--- src/rtl/fifo_pkg.sv ---
// Shared sizing, default levels and pointer/count types
// for the 16x8 FIFO controller.
package fifo_pkg;
  localparam int FIFO_AW = 4;
  localparam int FIFO_DEPTH = 16;
  localparam int FIFO_DW = 8;
  localparam int FIFO_AF_LEVEL = 14;
  localparam int FIFO_AE_LEVEL = 2;

  typedef logic [FIFO_AW-1:0] ptr_t;
  typedef logic [FIFO_AW:0] cnt_t;
endpackage

--- src/rtl/fifo_ptr.sv ---
// Wrapping AW-bit pointer with async active-high reset
// and an increment enable.
module fifo_ptr #(
  parameter int AW = 4
) (
  input  logic          clk,
  input  logic          rst,
  input  logic          inc,
  output logic [AW-1:0] ptr
);
  always_ff @(posedge clk or posedge rst) begin
    if (rst) begin
      ptr <= '0;
    end else if (inc) begin
      ptr <= ptr + AW'(1);
    end
  end
endmodule

--- src/rtl/fifo_ctrl16.sv ---
// Pointer/flag controller for a first-word-fall-through FIFO
// built on a sync-write/async-read memory.
import fifo_pkg::*;

module fifo_ctrl16 #(
  parameter int AW = FIFO_AW,
  parameter int AF_LEVEL = FIFO_AF_LEVEL,
  parameter int AE_LEVEL = FIFO_AE_LEVEL
) (
  input  logic          CLK,
  input  logic          RST,
  input  logic          PUSH,
  input  logic          POP,
  output logic          WE,
  output logic [AW-1:0] WADD,
  output logic [AW-1:0] RADD,
  output logic          FULL,
  output logic          EMPTY,
  output logic          ALMOST_FULL,
  output logic          ALMOST_EMPTY,
  output logic [AW:0]   COUNT,
  output logic          OVF,
  output logic          UDF
);
  localparam logic [AW:0] DEPTH_C = (AW+1)'(1) << AW;
  localparam logic [AW:0] AF_C = (AW+1)'(AF_LEVEL);
  localparam logic [AW:0] AE_C = (AW+1)'(AE_LEVEL);

  logic push_ok;
  logic pop_ok;
  logic [AW:0] next_count;

  // A full FIFO still takes a push when the head leaves the same cycle.
  assign push_ok = PUSH & (~FULL | POP);
  assign pop_ok = POP & ~EMPTY;
  assign WE = push_ok & ~RST;

  fifo_ptr #(.AW(AW)) u_wptr (
    .clk(CLK),
    .rst(RST),
    .inc(push_ok),
    .ptr(WADD)
  );

  fifo_ptr #(.AW(AW)) u_rptr (
    .clk(CLK),
    .rst(RST),
    .inc(pop_ok),
    .ptr(RADD)
  );

  always_comb begin
    next_count = COUNT;
    unique case (1'b1)
      push_ok & ~pop_ok: next_count = COUNT + (AW+1)'(1);
      pop_ok & ~push_ok: next_count = COUNT - (AW+1)'(1);
      default: next_count = COUNT;
    endcase
  end

  always_ff @(posedge CLK or posedge RST) begin
    if (RST) begin
      COUNT <= '0;
      FULL <= 1'b0;
      EMPTY <= 1'b1;
      ALMOST_FULL <= (AF_C == '0);
      ALMOST_EMPTY <= 1'b1;
      OVF <= 1'b0;
      UDF <= 1'b0;
    end else begin
      COUNT <= next_count;
      FULL <= (next_count == DEPTH_C);
      EMPTY <= (next_count == '0);
      ALMOST_FULL <= (next_count >= AF_C);
      ALMOST_EMPTY <= (next_count <= AE_C);
      OVF <= PUSH & ~push_ok;
      UDF <= POP & ~pop_ok;
    end
  end
endmodule
--- config.mk ---
export PLATFORM = asap7
export DESIGN_NAME = fifo_ctrl16
export DESIGN_NICKNAME = d
export VERILOG_FILES = /design/src/rtl/fifo_pkg.sv /design/src/rtl/fifo_ptr.sv /design/src/rtl/fifo_ctrl16.sv
export SDC_FILE = /design/constraint.sdc
export NUM_CORES = 1
export LEC_CHECK = 0
export ABC_AREA = 1
export BUFFER_PORTS_ARGS = -buffer_cell BUFx2_ASAP7_75t_R
export CAP_MARGIN = 10
export CORE_AREA = 1 1 7.3 7.5
export CORNER = BC
export CTS_CLUSTER_SIZE = 28
export DETAILED_ROUTE_END_ITERATION = 8
export DIE_AREA = 0 0 8.3 8.5
export GPL_ROUTABILITY_DRIVEN = 1
export PLACE_DENSITY = 0.67
export SLEW_MARGIN = 5
export SYNTH_ARGS = -nofsm -noshare
export SYNTH_HDL_FRONTEND = slang
export SYNTH_SLANG_ARGS = --single-unit
--- constraint.sdc ---
# times in ps, capacitances in fF
create_clock -name CLK -period 460 [get_ports CLK]
set_input_delay 92 -clock CLK [delete_from_list [all_inputs] [get_ports CLK]]
set_output_delay 92 -clock CLK [all_outputs]
set_load 1 [all_outputs]
# Yosys cells after proc, flatten, opt, wreduce, memory -nomap -nowiden
# Index checks and enable logic that the tools add are counted.
dict set report word_totals {
  register_bits 19
  input_bits 4
  word_cells 31
}
dict set report op_classes {
  bitwise_logic 13
  addsub 4
  magnitude_cmp 2
  muxes 1
  n_reduce_logical 1
  eq_ne 1
}
# cell count
set ops {}
lappend ops {{one-hot mux 5 bit (2 select lines)} 1}
lappend ops {{adder 4 x 1 -> 4 bit (second input constant)} 2}
lappend ops {{AND 1 bit} 7}
lappend ops {{adder 5 x 1 -> 5 bit (second input constant)} 1}
lappend ops {{equality test 5 bit (second input constant)} 1}
lappend ops {{greater-or-equal comparator 5 x 4 -> 1 bit (second input constant)} 1}
lappend ops {{less-or-equal comparator 5 x 2 -> 1 bit (second input constant)} 1}
lappend ops {{logical NOT 5 bit} 1}
lappend ops {{NOT 1 bit} 5}
lappend ops {{subtractor 5 x 1 -> 5 bit (second input constant)} 1}
lappend ops {{bitwise OR 1 bit} 1}

# Longest topological paths before layout
dict set report depth {
  depth_word 7
  mapped_depth 10
  mapped_depth_nobuf 10
}

# Hierarchy
# From an unflattened synthesis, not the netlist that was laid out.
dict set report hier_totals {
  cells_unflattened 129
  hier_area_um2 17.554
}
# mod area_each_um2 cells_per_inst n_inst
set modules_own_cells {}
lappend modules_own_cells {fifo_ctrl16 11.577 89 1}
lappend modules_own_cells {fifo_ptr 2.989 20 2}

# Worst setup path before layout
# OpenSTA, ideal clock, no wires.
dict set report synth_timing {
  path_type {input port to flip-flop}
  startpoint {in POP}
  endpoint {reg COUNT[4]}
  t_arrival_ps 245.0
  slack_ps 199.9
  t_required_ps 444.9
  setup_time_ps 15.1
  cell_stages 9
  path_cell_list {NAND2x2 NOR2x2 FAx1 INVx1 NAND3x1 OAI21x1 AOI21x1 NAND2x1 NAND2x1}
}
dict set report synth_via {
  elab_chain_len 5
  word_cells_on_any_way 8
  classes_between {mux (1); bitwise (7)}
}
# item line
set synth_rtl {}
lappend synth_rtl {{start: declaration} fifo_ctrl16.sv:13} ;# input logic POP,
lappend synth_rtl {{bitwise OR 1 bit} fifo_ctrl16.sv:34} ;# assign push_ok = PUSH & (~FULL | POP);
lappend synth_rtl {{AND 1 bit} fifo_ctrl16.sv:34}
lappend synth_rtl {{NOT 1 bit} fifo_ctrl16.sv:56} ;# pop_ok & ~push_ok: next_count = COUNT - (AW+1)'(1);
lappend synth_rtl {{AND 1 bit} fifo_ctrl16.sv:56}
lappend synth_rtl {{one-hot mux 5 bit (2 select lines) (*)} fifo_ctrl16.sv:54} ;# unique case (1'b1)
lappend synth_rtl {{named net next_count[4]} fifo_ctrl16.sv:31} ;# logic [AW:0] next_count;
lappend synth_rtl {{end signal: assignment} fifo_ctrl16.sv:71} ;# COUNT <= next_count;
lappend synth_rtl {{end: declaration} fifo_ctrl16.sv:21} ;# output logic [AW:0] COUNT,
# Mark *: on every way through the listed nets, which the timed path passes. The rest lies on a longest branch.
# A chain may end at the register's enable or synchronous reset.

# Final worst setup path
dict set report layout_timing {
  startpoint {in POP}
  endpoint {reg EMPTY}
}
dict set report layout_via {
  elab_chain_len 6
  word_cells_on_any_way 9
  classes_between {mux (1); bitwise (7); reduce/logical (1)}
}
# item line
set layout_rtl {}
lappend layout_rtl {{bitwise OR 1 bit} fifo_ctrl16.sv:34}
lappend layout_rtl {{AND 1 bit} fifo_ctrl16.sv:34}
lappend layout_rtl {{NOT 1 bit} fifo_ctrl16.sv:56}
lappend layout_rtl {{AND 1 bit} fifo_ctrl16.sv:56}
lappend layout_rtl {{one-hot mux 5 bit (2 select lines) (*)} fifo_ctrl16.sv:54}
lappend layout_rtl {{logical NOT 5 bit (*)} fifo_ctrl16.sv:73} ;# EMPTY <= (next_count == '0);
lappend layout_rtl {{end signal: assignment} fifo_ctrl16.sv:73}
lappend layout_rtl {{end: declaration} fifo_ctrl16.sv:18} ;# output logic EMPTY,
# Every way passes the cells marked *; elsewhere a longest branch is shown, timed or not.

==> impl_metrics.env <==
export IMPL_worst_setup_path_start_kind="input pin"
export IMPL_drv_slew=0
export IMPL_post_cts_setup_buffers=0
export IMPL_setup_slack_ps=200
export IMPL_antenna_left=0
export IMPL_drt_iter0_markers=25
export IMPL_design_power_total_w=0.000388
export IMPL_coreArea_sq_um=38.9
export IMPL_max_freq_ghz=3.85
export IMPL_synth_seq_cells=19
export IMPL_synthSimpleGateAreaFrac_pct=22.7
export IMPL_rows=23
export IMPL_synth_comb_area_leader="simple AND/OR/NAND/NOR gates"
export IMPL_cts_hold_buffers_added=0
export IMPL_wl_m4_microns=19
export IMPL_vias_per_cell=5.11
export IMPL_start_util_pct=44.3
export IMPL_finalHoldViolCount=0
export IMPL_drt_m2_wl_microns=103
export IMPL_min_period_ps=260
export IMPL_finalSetupTns_ps=0
export IMPL_rsz0062_at_grt="false"
export IMPL_worstSetupEndpointType="flop"
export IMPL_required_ps=481
export IMPL_synth_top_area_share_pct=41.8
export IMPL_setup_viol=0
export IMPL_wl_microns=279
export IMPL_first_pass_iters=2
export IMPL_antenna_cells=0
export IMPL_clock_sinks=19
export IMPL_grt_max_degree=20
export IMPL_slew_headroom_pct=62.4
export IMPL_clock_latency_ps=35
export IMPL_hold_path_class="reg2reg"
export IMPL_wl_per_cell_microns=1.32
export IMPL_clockBufferDepth=2
export IMPL_ys_types=23
export IMPL_num_io_pins=24
export IMPL_clk_pin_slew_ps=28
export IMPL_critPathMaxFanout=7
export IMPL_ys_seq_area_share_pct=41.8
export IMPL_fin_nets=172
export IMPL_grt_pass1_wl_microns=475
export IMPL_m3_length_microns=142
export IMPL_synth_cells=124
export IMPL_max_slew_worst_pin_slew_ps=120
export IMPL_synth_fa_ha_area_share_pct=1.18
export IMPL_cp_data_arrival_time_ps=281
export IMPL_cts_root_buf="BUFx2"
export IMPL_fin_util_pct=54.1
export IMPL_routabilityCongestion=0.488
export IMPL_post_dp_hpwl_microns=235
export IMPL_drive_gt1_share_pct=27.1
export IMPL_final_cells=212
export IMPL_power_leakage_nw=9.67
export IMPL_drcViolationCount=0
export IMPL_dieWidth_microns=8.30
export IMPL_yosys_area_top_type="DFFASRHQNx1"
export IMPL_netlist_top_cells_area="DFFASRHQNx1, XOR2x2, AOI21x1, NOR2x1, INVx1"
export IMPL_post_place_ws_ps=165
export IMPL_yosysWarnings=1
export IMPL_fin_crit_sh_pct=56.5
export IMPL_h_tree_depth=1
export IMPL_vdd_drop_max_uv=4000
export IMPL_cts_buffers_inserted=3
export IMPL_place_inst=208
export IMPL_dieArea_sq_um=70.6
export IMPL_synth_area_sq_um=17.2
export IMPL_grt_pass1_vias=1098
export IMPL_drv_cap=0
export IMPL_finClkSkew_ps=3.25
export IMPL_ctsResizeCount=0
export IMPL_syn_to_final_growth_pct=22.1
export IMPL_critPathKind="in2reg"
export IMPL_die_y_microns=8.50
export IMPL_grt_overflow_total=0
export IMPL_port_buffers=23
export IMPL_powerDensity_nw_per_um2=18500
export IMPL_cts_tree="built"
export IMPL_outcome="complete, no violations"
export IMPL_grt_total_usage_pct=5.49
export IMPL_synth_xor_area_share_pct=10.3
export IMPL_syn_avg_cell_area_sq_um=0.139
export IMPL_synth_compound_area_share_pct=14.5
export IMPL_num_vias=1084
layout by cell type, fill, tap and decap left out:
| cell | count |
|---|---|
| AO21x1 | 2 |
| INVx2 | 3 |
| INVx4 | 1 |
| OAI21x1 | 7 |
| AOI21x1 | 11 |
| XOR2x1 | 1 |
| OA31x2 | 1 |
| AND2x2 | 2 |
| TIEHIx1 | 19 |
| AND3x1 | 4 |
| NAND2x2 | 1 |
| XOR2x2 | 10 |
| NAND3x1 | 4 |
| NOR2x2 | 1 |
| NOR3x1 | 1 |
| FAx1 | 1 |
| BUFx2 | 26 |
| NOR2x1 | 14 |
| AND4x1 | 1 |
| NAND2x1 | 11 |
| DFFASRHQNx1 | 19 |
| INVx1 | 26 |
sequential cells by signal (all words and copies together), names as in the netlist:
signal / count
UDF: 1
ALMOST_FULL: 1
EMPTY: 1
FULL: 1
OVF: 1
ALMOST_EMPTY: 1
COUNT: 5
u_wptr.ptr: 4
u_rptr.ptr: 4
path summary, 6_finish.rpt:
path                       cells past startpoint  endpoint   from  slack (ps)
setup / recovery                              10     EMPTY    POP         200
hold / removal                                 2       OVF   FULL          49
setup reg to reg                               9     EMPTY  EMPTY         207
hold reg to reg                                2       OVF   FULL          49
max in group asynchronous                      2     EMPTY    RST         327
min in group asynchronous                      2       UDF    RST          82
kinds of logic (layout without fill, tap and decap cells):
logic type | Yosys count | count (layout)
XOR/XNOR | 11 | 11
adder cells (fa/ha/maj) | 1 | 1
flip-flops | 19 | 19
other | 1 | 19
AO/OA/AOI/OAI | 21 | 21
AND/OR/NAND/NOR | 39 | 39
buffers and inverters | 32 | 56
synthesized netlist by cell type, drive strengths merged:
cell type / n
AOI21: 11
NOR2: 15
NAND3: 4
AND4: 1
OAI21: 7
NOR3: 1
DFFASRHQN: 19
TIEHI: 1
OA31: 1
AO21: 2
FA: 1
BUF: 3
NAND2: 12
AND2: 2
AND3: 4
XOR2: 11
INV: 29
per-stage QoR:
step / instance area [sq um] / hold slack, ps
finish: 21.1 / 49.1
detailed placement: 20.7 / 50.2
CTS: 21.1 / 49.8
floorplan: 18.0 / 46.6
global placement: 20.7 / 49.0
global route: 21.1 / 51.9
critical path: stages:
cell and delay (ps):
BUFx2 18, NAND2x2 19, NOR2x2 23, FAx1 32, INVx1 22, NAND3x1 17, OAI21x1 12, AOI21x1 18
NAND2x1 14, AOI21x1 11
routing by layer:
layer,up-vias,part of all wire (%),track usage [%]
M5,0,4.7,2.18
M6,0,0,0
M2,595,37,11.4
M3,41,51,11.5
M1,433,-,-
M4,15,6.8,1.79
M7,-,0,0
where the power goes:
part	switching [W]	internal, W
Sequential	0.0000288	0.000101
Clock	0.0000221	0.0000104
Combinational	0.000124	0.000102
area by class of cell:
type	instances	area, sq um
fill	223	17.8
multi-input combinational	72	8.38
sequential	19	7.20
timing repair buffer	23	1.68
tap	46	1.34
inverter	29	1.31
tie	19	0.831
clock buffer	3	0.219
clock inverter	1	0.0875
No activity file was read; power rests on OpenSTA's default activity.
